<file path="config.mk">
export PLATFORM = asap7
export DESIGN_NAME = instr_fetch_unit
export DESIGN_NICKNAME = d
export VERILOG_FILES = /design/src/rtl/instr_fetch_unit.sv
export SDC_FILE = /design/constraint.sdc
export NUM_CORES = 1
export LEC_CHECK = 0
export BUFFER_PORTS_ARGS = -buffer_cell BUFx2_ASAP7_75t_R
export CORE_MARGIN = 0.5
export CORE_UTILIZATION = 55
export CORNER = BC
export DETAILED_ROUTE_END_ITERATION = 6
export GPL_TIMING_DRIVEN = 1
export MAX_ROUTING_LAYER = M5
export PLACE_DENSITY = 0.82
export SYNTH_ARGS = -nofsm -noshare
export SYNTH_HDL_FRONTEND = slang
export SYNTH_SLANG_ARGS = --single-unit
</file>
<file path="constraint.sdc">
# times in ps, capacitances in fF
create_clock -name clk -period 390 [get_ports clk]
set_input_delay 58.5 -clock clk [delete_from_list [all_inputs] [get_ports clk]]
set_output_delay 58.5 -clock clk [all_outputs]
set_load 3 [all_outputs]
</file>
<file path="src/rtl/instr_fetch_unit.sv">
// rtl/instr_fetch_unit.sv - RV32I instruction fetch unit with single-outstanding imem requests
// Purpose: owns the PC, fetches one word at a time from variable-latency instruction
//          memory and hands each word plus its PC to decode over a valid/ready handshake.
//          The consuming stage returns pc_src/imm_ext/alu_result to select the next PC.
// Ports:
//   clk, rst_n                 clock, asynchronous active-low reset
//   imem_req/imem_addr         request strobe and word address (= pc)
//   imem_rdata/imem_valid      returned word and its strobe (only honoured while requesting)
//   instr/instr_pc/instr_valid fetched word, its PC, and valid towards decode
//   instr_ready                decode accepts instr when valid&ready
//   pc_src/imm_ext/alu_result  next-PC selection from the consumed instruction
//   fetch_err                  sticky error: timeout, misaligned target or reserved pc_src
module instr_fetch_unit #(
  parameter logic [31:0] RESET_PC    = 32'h0000_0000,
  parameter int          TIMEOUT_CYC = 16
) (
  input  logic        clk,
  input  logic        rst_n,
  output logic        imem_req,
  output logic [31:0] imem_addr,
  input  logic [31:0] imem_rdata,
  input  logic        imem_valid,
  output logic [31:0] instr,
  output logic [31:0] instr_pc,
  output logic        instr_valid,
  input  logic        instr_ready,
  input  logic [1:0]  pc_src,
  input  logic [31:0] imm_ext,
  input  logic [31:0] alu_result,
  output logic        fetch_err
);

  localparam int CW = (TIMEOUT_CYC > 1) ? $clog2(TIMEOUT_CYC) : 1;
  localparam logic [CW-1:0] TCNT_LAST = CW'(TIMEOUT_CYC - 1);

  typedef enum logic [1:0] {S_IDLE, S_REQ, S_HOLD, S_ERR} state_t;

  state_t          state;
  logic [31:0]     pc;
  logic [CW-1:0]   tcnt;
  logic [31:0]     next_pc;
  logic            next_bad;

  // Request strobe and address are decoded from state/pc so they never depend on imem_valid.
  assign imem_req  = (state == S_REQ);
  assign imem_addr = pc;

  // Target of the instruction being consumed; only meaningful in S_HOLD with instr_ready.
  always_comb begin
    next_pc = pc + 32'd4;
    case (pc_src)
      2'b00:   next_pc = pc + 32'd4;
      2'b01:   next_pc = instr_pc + imm_ext;
      2'b10:   next_pc = alu_result & 32'hFFFF_FFFE;
      default: next_pc = pc + 32'd4;
    endcase
    next_bad = (pc_src == 2'b11) || (next_pc[1:0] != 2'b00);
  end

  always_ff @(posedge clk or negedge rst_n) begin
    if (!rst_n) begin
      state       <= S_IDLE;
      pc          <= RESET_PC;
      tcnt        <= '0;
      instr       <= 32'd0;
      instr_pc    <= RESET_PC;
      instr_valid <= 1'b0;
      fetch_err   <= 1'b0;
    end else begin
      case (state)
        S_IDLE: state <= S_REQ;

        S_REQ: begin
          if (imem_valid) begin
            instr       <= imem_rdata;
            instr_pc    <= pc;
            instr_valid <= 1'b1;
            tcnt        <= '0;
            state       <= S_HOLD;
          end else if (tcnt == TCNT_LAST) begin
            fetch_err <= 1'b1;
            tcnt      <= '0;
            state     <= S_ERR;
          end else begin
            tcnt <= tcnt + 1'b1;
          end
        end

        S_HOLD: begin
          if (instr_ready) begin
            instr_valid <= 1'b0;
            if (next_bad) begin
              fetch_err <= 1'b1;
              state     <= S_ERR;
            end else begin
              pc    <= next_pc;
              state <= S_REQ;
            end
          end
        end

        S_ERR: begin
          instr_valid <= 1'b0;
          fetch_err   <= 1'b1;
        end

        default: state <= S_ERR;
      endcase
    end
  end

endmodule
</file>
==> out/metrics.sh, run 1 <==
TRITONCTS_NUM_SINKS=104
TIGHTEST_SLEW_PS=178
ROUTED_WIRELENGTH_NORMALIZED_BY_INSTANCE_COUNT_UM=2.12
DETAIL_ROUTE.DRC_VIOLATIONS=0
FIRST_PASS_GRT_WIRE_LENGTH_UM=4250
FIN_CRIT_SH_PCT=86.5
SYNTH_MOST_COMMON_CELL='INVx1_ASAP7_75t_R'
AREA.GROWTH.SYNTH_TO_FINAL_PCT=19.1
AVG_SYNTHESIZED_CELL_AREA_SQ_UM=0.129
GRT_START_MAX_NET_PINS=65
MAX_ROOT_SINK_BUFFERS=2
PATH_MAX_FANOUT=7
CLK_LATENCY_PS=53
NETLIST_AREA_SQ_UM=115
GLOBALROUTEOVERFLOWTOTAL=0
STDCELL_AREA_SQ_UM=137
LEAKAGEPOWER_nW=82.2
FINAL-SETUP-VIOL-COUNT=0
POSTSYNTHCELLCOUNT=893
POST_CTS_SETUP_INSERTS=0
POSTROUTEWIRELENGTH_UM=2720
HOLD_PATH.CLASS='primary input to asynchronous set/reset pin'
WORST_R2R_PATH_DEPTH=9
FINALCLOCKSKEW_PS=4.62
PLACE.DETAILED.HPWL_UM=2080
RSZ0062_AT_GRT='no'
CLOCK.FMAX_MHz=2960
PORT_BUFFERS=199
TOTAL_POWER_mW=1.10
WORST_SETUP_HOLD_PATH_CLK_SLEW_PS=27
SYNTH_SEQ_CELLS=104
TOP_LEVEL_PORTS=201
PLACEDINSTANCEAREA_SQ_UM=135
SEQ_POWER_SHARE_PCT=32.4
POWER_PER_CELL_AREA_nW_PER_UM2=8030
DESIGN.DIE.AREA_SQ_UM=239
CTS_MADE_BUFFERS=9
FINALCRITICALPERIOD_PS=337
CRITICAL_PATH.SLOWEST_CELL='DFFASRHQNx1_ASAP7_75t_R'
TIMING.RR.START='imem_addr[3]'
TIMING.MAX_CAP.VIOLATIONS=0
SW_FRAC_OF_TOTAL_PCT=41.4
GRT_USAGE_PCT=17.6
POST_CTS_HOLD_BUFFER_COUNT=0
PLACEMENTROWS=53
TIMING.MAX_SLEW.REL_SLACK_PCT=44.3
POSTCTSRESIZEDCELLS=0
TIMING.CRITICAL_PATH.CELLS='OR5x1, OR5x1, OR3x2, OR3x1, OR3x1, XNOR2x1, AO221x1, OA22x2, OA21x2'
CTS-HTREE-LEVELS=3
REG2REG_SLACK_PS=53
NETLIST_TOP_CELLS_COUNT='INVx1_ASAP7_75t_R (124), DFFASRHQNx1_ASAP7_75t_R (104), AO21x1_ASAP7_75t_R (101), AND2x2_ASAP7_75t_R (86), NAND2x1_ASAP7_75t_R (59)'
ANTENNA-DIODE-COUNT=0
ANTENNA_VIOLATING_NETS_POST_ROUTE=0
FINAL-MAX-SLEW-VIOLATION-COUNT=0
FIRST_GLOBAL_VIAS=8802
RUN_STATUS='completed'
INTERNAL-POWER_uW=646
FP.COREAREA_SQ_UM=206
FINAL_HOLD_VIOL_COUNT=0
GP_CONGESTION=0.632
CHIPWIDTH_UM=15.5
SETUP_TOTAL_NEGATIVE_SLACK_PS=0
INITIALDRTVIOLATIONCOUNT=274
DIE_H_UM=15.5
FINAL_LAYOUT_SIZE_SUFFIX_GT1_SHARE_PCT=43.0
TIMING.SETUP.CRITICAL_PATH_CLASS='flop to flop'
YS_TOP_CELLS_BY_AREA='DFFASRHQNx1_ASAP7_75t_R (34%), AO21x1_ASAP7_75t_R (7.7%), AND2x2_ASAP7_75t_R (6.5%)'
WORSTSETUPENDPOINTTYPE='flop'
IR_WORST_VDD_mV=2.97
CRITPATHLAUNCHTYPE='flop'
CTS_ROOT_BUFFER='BUFx4_ASAP7_75t_R'
DRT-VIAS-PER-INSTANCE=7.49
SYNTH_SEQUENTIAL_AREA_RATIO_PCT=34.2
WORST_R2R_ENDPOINT='imem_addr[26]'
INITIAL_CORE_UTIL_PCT=55.8
FILLERINSTANCES=1106
SYNTH_ASYNC_SR_FLOP_SHARE_PCT=100
DRT_PRE_ANTENNA_ITERS=4
SYNTH_FLOP_CELL='DFFASRHQNx1_ASAP7_75t_R'
NUM_VIAS=9615
YS_TYPES=40
POWER.SHARE.COMBINATIONAL_PCT=45.9
FINAL_NETS=1276
SLOWEST_STAGE_DELAY_ON_CRITICAL_PATH_PS=64
WORST_EP_REQUIRED_TIME_PS=431
SHARE_CLK_OF_TOTAL_POWER_PCT=21.7
YOSYSTOPAREACELL='DFFASRHQNx1_ASAP7_75t_R'
YOSYS.AREA.TOP_TYPE_SHARE_PCT=34.2
ARRIVAL_PS=378
P_SW_uW=456
CTS_TREE='done'
YOSYS_WARNINGS=1
through the flow:
stage          worst slack [ps]  instances  hold WS (ps)  utilization, %
6_report                   52.6       1284          9.01            66.5
4_1_cts                    55.8       1284          8.55            66.5
3_5_place_dp               56.4       1268          37.3            65.4
2_1_floorplan              83.6        996          35.9               -
3_3_place_gp               62.0       1268          37.2            65.4
5_1_grt                    46.3       1284          5.56            66.5
worst max path at each step:
| stage | from | to | depth (start not counted) |
|---|---|---|---|
| finish | imem_addr[3] | imem_addr[26] | 9 |
| global route | imem_addr[3] | imem_addr[25] | 9 |
| CTS | imem_addr[3] | imem_addr[26] | 9 |
| detailed placement | imm_ext[0] | imem_addr[25] | 11 |
| global placement | imm_ext[0] | imem_addr[25] | 11 |
| floorplan | instr_pc[0] | imem_addr[20] | 12 |
cell type report:
cell class | count | area, sq um | share of cell area (%)
Multi-Input combinational cell | 624 | 67.3 | 49.0
Sequential cell | 104 | 39.4 | 28.7
Timing Repair Buffer | 206 | 15.2 | 11.1
Inverter | 124 | 5.42 | 3.95
Tie cell | 104 | 4.55 | 3.32
Tap cell | 106 | 3.09 | 2.25
Clock inverter | 7 | 1.34 | 0.978
Clock buffer | 9 | 0.919 | 0.669
kinds of logic after synthesis:
group	Yosys count	synth area share, %
flops	104	34.2
fa+ha+maj	11	1.32
buf+inv	164	7.32
simple gates	268	20.9
compound gates	285	27.8
xor+xnor	60	8.37
other cells	1	0.0380
routing by layer:
metal,global-route usage [%],up-vias,wire length [um]
M1,-,3525,-
M6,-,0,0
M5,4.54,0,140
M2,31.6,5156,942
M7,-,-,0
M3,27.6,774,1340
M4,2.66,160,293
power by group through the flow:
stage / combinational, mW / clock (mW) / sequential, mW
2_1_floorplan: 0.397 / 0 / 0.356
6_report: 0.506 / 0.239 / 0.357
5_1_grt: 0.523 / 0.250 / 0.360
4_1_cts: 0.503 / 0.240 / 0.357
3_3_place_gp: 0.499 / 0 / 0.365
3_5_place_dp: 0.501 / 0 / 0.366
placed cells by master, fill, tap and decap left out, drive strengths merged, types with 10 or more instances in the layout:
cell type,count
AO32,27
AO21,101
OA211,13
NAND2,59
OR2,38
INV,128
OR3,24
OAI21,10
AO221,16
XNOR2,43
OA21,58
BUF,215
AND2,86
XOR2,17
AO22,20
DFFASRHQN,104
AOI21,10
NOR2,10
MAJ,10
AND3,26
AND4,10
TIEHI,104
worst max-delay path: cells and delay by family (launching register included):
kind             cells  cell delay [ps]
AO/OA/AOI/OAI        3               54
AND/OR/NAND/NOR      5              193
flip-flops           1               64
XOR/XNOR             1               10
registers in the layout, summed over array words and instances, names as in the netlist:
register,flops
tcnt,4
instr_pc,32
state,2
imem_addr,32
instr_valid,1
instr,32
fetch_err,1
No activity file was read; power rests on OpenSTA's default activity.
==> run 2, diff against run 1 <==
Settings changed: CORE_UTILIZATION 55 to 56, PLACE_DENSITY 0.82 to 0.83, RECOVER_POWER from default to 25.
==> run 2 against run 1 <==
The flow now finishes with violations (max-capacitance violations, max-slew violations). Non-clock buffer count did not move. Clock skew increased by 0.19 ps. Utilization up 2.0 points. Critical path depth is the same. Die area decreased by 1.7%. Largest cell class unchanged.
==> out/metrics.sh, run 2 (synthesis gave the netlist of run 1 again) <==
FILLERINSTANCES=1128
FINAL_LAYOUT_SIZE_SUFFIX_GT1_SHARE_PCT=43.0
POSTCTSRESIZEDCELLS=0
ROUTED_WIRELENGTH_NORMALIZED_BY_INSTANCE_COUNT_UM=2.11
AREA.GROWTH.SYNTH_TO_FINAL_PCT=19.0
POWER.SHARE.COMBINATIONAL_PCT=45.7
FIN_CRIT_SH_PCT=87.5
FP.COREAREA_SQ_UM=200
SHARE_CLK_OF_TOTAL_POWER_PCT=21.9
CTS_TREE='done'
TOP_LEVEL_PORTS=201
FINAL-SETUP-VIOL-COUNT=0
ANTENNA-DIODE-COUNT=0
PLACEMENTROWS=52
GLOBALROUTEOVERFLOWTOTAL=0
TIMING.MAX_CAP.VIOLATIONS=1
INITIAL_CORE_UTIL_PCT=57.5
WORST_EP_REQUIRED_TIME_PS=429
TOTAL_POWER_mW=1.10
DETAIL_ROUTE.DRC_VIOLATIONS=0
FIRST_GLOBAL_VIAS=8614
MOSTFREQUENTLAYOUTCELLS='BUFx2_ASAP7_75t_R (200), INVx1_ASAP7_75t_R (124), DFFASRHQNx1_ASAP7_75t_R (104), TIEHIx1_ASAP7_75t_R (104), AO21x1_ASAP7_75t_R (101)'
PATH_MAX_FANOUT=7
SEQ_POWER_SHARE_PCT=32.4
P_SW_uW=449
CTS_MADE_BUFFERS=9
FINAL-INSTANCE-COUNT-EXCL-FILL=1282
TIGHTEST_SLEW_PS=373
RSZ0062_AT_GRT='no'
HOLD_PATH.CLASS='primary input to flop'
LEAKAGEPOWER_nW=82.4
DIE_H_UM=15.3
DRT_PRE_ANTENNA_ITERS=4
WORST_HOLD_SLACK_PS=26.8
DESIGN.DIE.AREA_SQ_UM=235
RUN_STATUS='complete, but fails checks'
FINALCRITICALPERIOD_PS=341
WORST_SETUP_HOLD_PATH_CLK_SLEW_PS=26
SLOWEST_STAGE_DELAY_ON_CRITICAL_PATH_PS=64
PLACE.DETAILED.INSTANCES=1266
SETUP_TOTAL_NEGATIVE_SLACK_PS=0
WORSTSETUPENDPOINTTYPE='flop'
INTERNAL-POWER_uW=655
ARRIVAL_PS=380
COMMONEST_NON_FILL_NON_TAP_CELL_IN_THE_LAYOUT='BUFx2_ASAP7_75t_R'
CTS-HTREE-LEVELS=3
HOLD_PATH_DEPTH=3
POSTROUTEWIRELENGTH_UM=2700
IR_WORST_VDD_mV=2.91
ANTENNA_VIOLATING_NETS_POST_ROUTE=0
TIMING.SETUP.CRITICAL_PATH_CLASS='flop to flop'
SW_FRAC_OF_TOTAL_PCT=40.7
CTS_ROOT_BUFFER='BUFx4_ASAP7_75t_R'
MOST_FREQUENT_CELL_ON_CRITICAL_PATH='OR5x1_ASAP7_75t_R'
POST_CTS_SETUP_INSERTS=0
MAX_ROOT_SINK_BUFFERS=2
POWER_PER_CELL_AREA_nW_PER_UM2=8060
SETUP_SLACK_PS=48.8
VIOLATIONS='max-capacitance violations, max-slew violations'
GRT_START_MAX_NET_PINS=105
FINAL_HOLD_VIOL_COUNT=0
WORST_R2R_PATH_DEPTH=9
CLOCK.FMAX_MHz=2930
CRITPATHLAUNCHTYPE='flop'
TIMING.MAX_SLEW.REL_SLACK_PCT=-16.6
PLACE.DETAILED.HPWL_UM=2040
TRITONCTS_NUM_SINKS=104
PORT_BUFFERS=199
FINAL_NETS=1276
CRITICAL_PATH.SLOWEST_CELL='DFFASRHQNx1_ASAP7_75t_R'
DP_WORST_SETUP_SLACK_PS=58.5
FINALCLOCKSKEW_PS=4.81
DRT-VIAS-PER-INSTANCE=7.36
FINAL-MAX-SLEW-VIOLATION-COUNT=105
TIMING.CRITICAL_PATH.CELLS='OR5x1, OR5x1, OR3x2, OR3x1, OAI21x1, AND2x2, AOI221x1, NAND3x1, AND3x2'
POST_CTS_HOLD_BUFFER_COUNT=0
INITIALDRTVIOLATIONCOUNT=294
GP_CONGESTION=0.637
NUM_VIAS=9430
CLK_LATENCY_PS=53
FIRST_PASS_GRT_WIRE_LENGTH_UM=4170
GRT_USAGE_PCT=18.1
CHIPWIDTH_UM=15.3
-- run 2: layer usage --
metal  vias up  wire [um]  GRT usage, %  part of all wire, %
M4         164        313          2.68                   12
M2        4981        955          33.7                   35
M7           -          0             -                    0
M6           0          0             -                    0
M5           0        142          3.89                  5.3
M1        3526          -             -                    -
M3         759       1290          28.0                   48
-- run 2: final cells by class --
| cell class | instances | area, sq um | area share, % |
|---|---|---|---|
| Sequential cell | 104 | 39.4 | 28.8 |
| Timing Repair Buffer | 206 | 15.2 | 11.1 |
| Clock inverter | 6 | 1.06 | 0.776 |
| Tie cell | 104 | 4.55 | 3.32 |
| Multi-Input combinational cell | 624 | 67.3 | 49.1 |
| Tap cell | 104 | 3.03 | 2.21 |
| Inverter | 124 | 5.42 | 3.96 |
| Clock buffer | 10 | 1.09 | 0.798 |
-- run 2: path summary, 6_finish.rpt --
check / start / to / slack [ps]
worst min-delay path: imem_rdata[21] / instr[21] / 27
max in group asynchronous: rst_n / instr[7] / 225
worst max register to register: imem_addr[3] / imem_addr[25] / 49
worst max-delay path: imem_addr[3] / imem_addr[25] / 49
worst min register to register: fetch_err / fetch_err / 39
min in group asynchronous: rst_n / imem_addr[9] / 84
-- run 2: stage by stage --
stage	instance area, sq um	utilization (%)
after detailed placement	135	67.4
after global routing	137	68.5
after global placement	135	67.4
final	137	68.5
after CTS	137	68.5
after floorplan	120	-
-- run 2: critical path, delay by kind of cell, from the launching register on --
family	cells	cell delay [ps]
DFF	1	64
AOI/OAI and AO/OA	2	32
and+or+nand+nor	7	227
-- run 2: power groups by stage --
stage | clock network (mW) | logic [mW] | registers, mW
2_1_floorplan | 0 | 0.397 | 0.356
3_3_place_gp | 0 | 0.499 | 0.365
3_5_place_dp | 0 | 0.501 | 0.366
4_1_cts | 0.243 | 0.503 | 0.357
5_1_grt | 0.253 | 0.524 | 0.361
6_report | 0.242 | 0.505 | 0.358
==> run 3, diff against run 2 <==
Settings changed: ABC_AREA from default to 1, CORE_UTILIZATION 56 to 55, PLACE_DENSITY 0.83 to 0.8.
==> run 3 against run 2 <==
The run now ends clean. Non-clock buffer count is 2 higher. Clock-buffer cell count fell by 1. Via count grew 19%. Critical path depth increased by 2. Wire length rose by 19%. Die area is 26% higher. Synthesized cell count is 40% higher. Combinational power rose to 4.6 times the previous value. Hold slack got worse by 8.0 ps. Sequential share of layout area down 5.1 points.
==> out/metrics.sh, run 3 <==
SYNTH_SEQ_CELLS=104
RSZ0062_AT_GRT='no'
INITIALDRTVIOLATIONCOUNT=272
DIE_H_UM=17.2
FINAL-MAX-SLEW-VIOLATION-COUNT=0
NETLIST_TOP_CELLS_COUNT='INVx1_ASAP7_75t_R (215), NOR2x1_ASAP7_75t_R (186), NAND2x1_ASAP7_75t_R (141), AOI21x1_ASAP7_75t_R (119), OAI21x1_ASAP7_75t_R (111)'
RUN_STATUS='completed'
INITIAL_CORE_UTIL_PCT=56.3
PLACE.DETAILED.HPWL_UM=2670
CRITPATHLAUNCHTYPE='flop'
YOSYS_WARNINGS=1
TIMING.SETUP.CRITICAL_PATH_CLASS='flop to flop'
YOSYS.AREA.TOP_TYPE_SHARE_PCT=27.2
SETUP.WORST_PATH.START='instr_pc[0]'
MOSTFREQUENTLAYOUTCELLS='INVx1_ASAP7_75t_R (215), BUFx2_ASAP7_75t_R (200), NOR2x1_ASAP7_75t_R (186)'
WORST_R2R_ENDPOINT='imem_addr[23]'
FILLERINSTANCES=1436
FINAL_HOLD_VIOL_COUNT=0
YS_TOP_CELLS_BY_AREA='DFFASRHQNx1_ASAP7_75t_R (27%), NOR2x1_ASAP7_75t_R (11%), AOI21x1_ASAP7_75t_R (9.6%)'
SYNTH_MOST_COMMON_CELL='INVx1_ASAP7_75t_R'
FP.COREAREA_SQ_UM=257
GLOBALROUTEOVERFLOWTOTAL=0
CLK_LATENCY_PS=53
POST_CTS_HOLD_BUFFER_COUNT=0
NUM_VIAS=11211
LEAKAGEPOWER_nW=85.2
ANTENNA-DIODE-COUNT=0
GP_CONGESTION=0.703
POSTSYNTHCELLCOUNT=1248
WORST_HOLD_SLACK_PS=18.8
MAX_ROOT_SINK_BUFFERS=2
TRITONCTS_NUM_SINKS=104
FINAL_NETS=1622
DETAIL_ROUTE.DRC_VIOLATIONS=0
NETLIST_AREA_SQ_UM=145
REG2REG_SLACK_PS=72
WORST_SETUP_HOLD_PATH_CLK_SLEW_PS=28
PORT_BUFFERS=199
CTS-HTREE-LEVELS=3
DRT-VIAS-PER-INSTANCE=6.83
CHIPWIDTH_UM=17.2
FINALCLOCKSKEW_PS=5.68
ANTENNA_VIOLATING_NETS_POST_ROUTE=0
ROUTED_WIRELENGTH_NORMALIZED_BY_INSTANCE_COUNT_UM=1.95
FIRST_PASS_GRT_WIRE_LENGTH_UM=5060
WORSTSETUPENDPOINTTYPE='flop'
POSTROUTEWIRELENGTH_UM=3210
CTS_ROOT_BUFFER='BUFx4_ASAP7_75t_R'
POST_CTS_SETUP_INSERTS=0
IR_WORST_VDD_mV=7.77
WORST_R2R_PATH_DEPTH=11
GRT_USAGE_PCT=17.0
FINAL-SETUP-VIOL-COUNT=0
GRT_START_MAX_NET_PINS=72
POSTCTSRESIZEDCELLS=0
FIN_CRIT_SH_PCT=81.6
PATH_MAX_FANOUT=21
YOSYSTOPAREACELL='DFFASRHQNx1_ASAP7_75t_R'
SETUP_TOTAL_NEGATIVE_SLACK_PS=0
TOTAL_POWER_mW=3.45
FINALCRITICALPERIOD_PS=318
DESIGN.DIE.AREA_SQ_UM=297
FINAL_LAYOUT_SIZE_SUFFIX_GT1_SHARE_PCT=22.4
CLOCK.FMAX_MHz=3140
SYNTH_ASYNC_SR_FLOP_SHARE_PCT=100
TIMING.MAX_SLEW.REL_SLACK_PCT=19.7
CTS_TREE='done'
WORST_EP_REQUIRED_TIME_PS=429
TIGHTEST_SLEW_PS=257
DRT_PRE_ANTENNA_ITERS=4
SYNTH_SEQUENTIAL_AREA_RATIO_PCT=27.2
SYNTH_FLOP_CELL='DFFASRHQNx1_ASAP7_75t_R'
CTS_MADE_BUFFERS=9
TIMING.RR.START='instr_pc[0]'
ARRIVAL_PS=357
TIMING.MAX_CAP.VIOLATIONS=0
YS_TYPES=37
PLACEMENTROWS=59
FIRST_GLOBAL_VIAS=10627
POWER_PER_CELL_AREA_nW_PER_UM2=20800
TOP_LEVEL_PORTS=201
AREA.GROWTH.SYNTH_TO_FINAL_PCT=14.9
HOLD_PATH.CLASS='primary input to asynchronous set/reset pin'
COMMONEST_NON_FILL_NON_TAP_CELL_IN_THE_LAYOUT='INVx1_ASAP7_75t_R'
AVG_SYNTHESIZED_CELL_AREA_SQ_UM=0.116
-- run 3: layer usage --
metal | global-route usage [%] | up-vias | wire length [um]
M1 | - | 4377 | -
M2 | 30.8 | 6048 | 1160
M3 | 26.9 | 677 | 1600
M4 | 3.85 | 109 | 375
M5 | 2.43 | 0 | 77
M6 | - | 0 | 0
M7 | - | - | 0
-- run 3: cell type report --
type                            count  area [sq um]  share of cell area [%]
Inverter                          226          10.1                    6.05
Timing Repair Buffer              208          15.4                    9.26
Sequential cell                   104          39.4                    23.7
Tap cell                          118          3.44                    2.07
Clock buffer                        9         0.919                   0.552
Tie cell                          104          4.55                    2.73
Clock inverter                      7          1.65                   0.991
Multi-Input combinational cell    866          90.9                    54.6
-- run 3: cells by family after synthesis --
group | after synthesis | synth area share (%)
XOR/XNOR | 62 | 6.88
AO/OA/AOI/OAI | 371 | 28.0
buffers and inverters | 277 | 9.97
adder cells (fa/ha/maj) | 1 | 0.141
flip-flops | 104 | 27.2
AND/OR/NAND/NOR | 432 | 27.7
other | 1 | 0.0302
-- run 3: power by group --
group / switching [mW] / internal [mW]
registers: 0.224 / 0.635
clock network: 0.173 / 0.0780
logic: 1.43 / 0.918
total: 1.82 / 1.63
-- run 3: worst max-delay path: stages (launching register included) --
cell and delay (ps):
DFFASRHQNx1_ASAP7_75t_R 52, INVx1_ASAP7_75t_R 16, NAND2x1_ASAP7_75t_R 15, INVx1_ASAP7_75t_R 11, FAx1_ASAP7_75t_R 45, INVx1_ASAP7_75t_R 9, AO221x1_ASAP7_75t_R 32, NOR3x2_ASAP7_75t_R 35
BUFx6f_ASAP7_75t_R 33, OAI21x1_ASAP7_75t_R 13, AOI21x1_ASAP7_75t_R 11, AOI21x1_ASAP7_75t_R 10
-- run 3: through the flow --
stage,worst slack (ps),cells,cell area (sq um),utilization (%)
after detailed placement,71.1,1626,164,63.7
after floorplan,123,1351,149,-
after CTS,76.4,1642,166,64.7
after global placement,71.2,1626,164,63.7
after global routing,58.6,1642,166,64.7
final,71.7,1642,166,64.7
-- run 3: worst max-delay path by stage --
| stage | to | slack, ps | depth (start not counted) |
|---|---|---|---|
| global route | imem_addr[20] | 59 | 11 |
| floorplan | imem_addr[8] | 123 | 11 |
| CTS | imem_addr[20] | 76 | 11 |
| finish | imem_addr[23] | 72 | 11 |
| detailed placement | imem_addr[20] | 71 | 11 |
| global placement | imem_addr[20] | 71 | 11 |
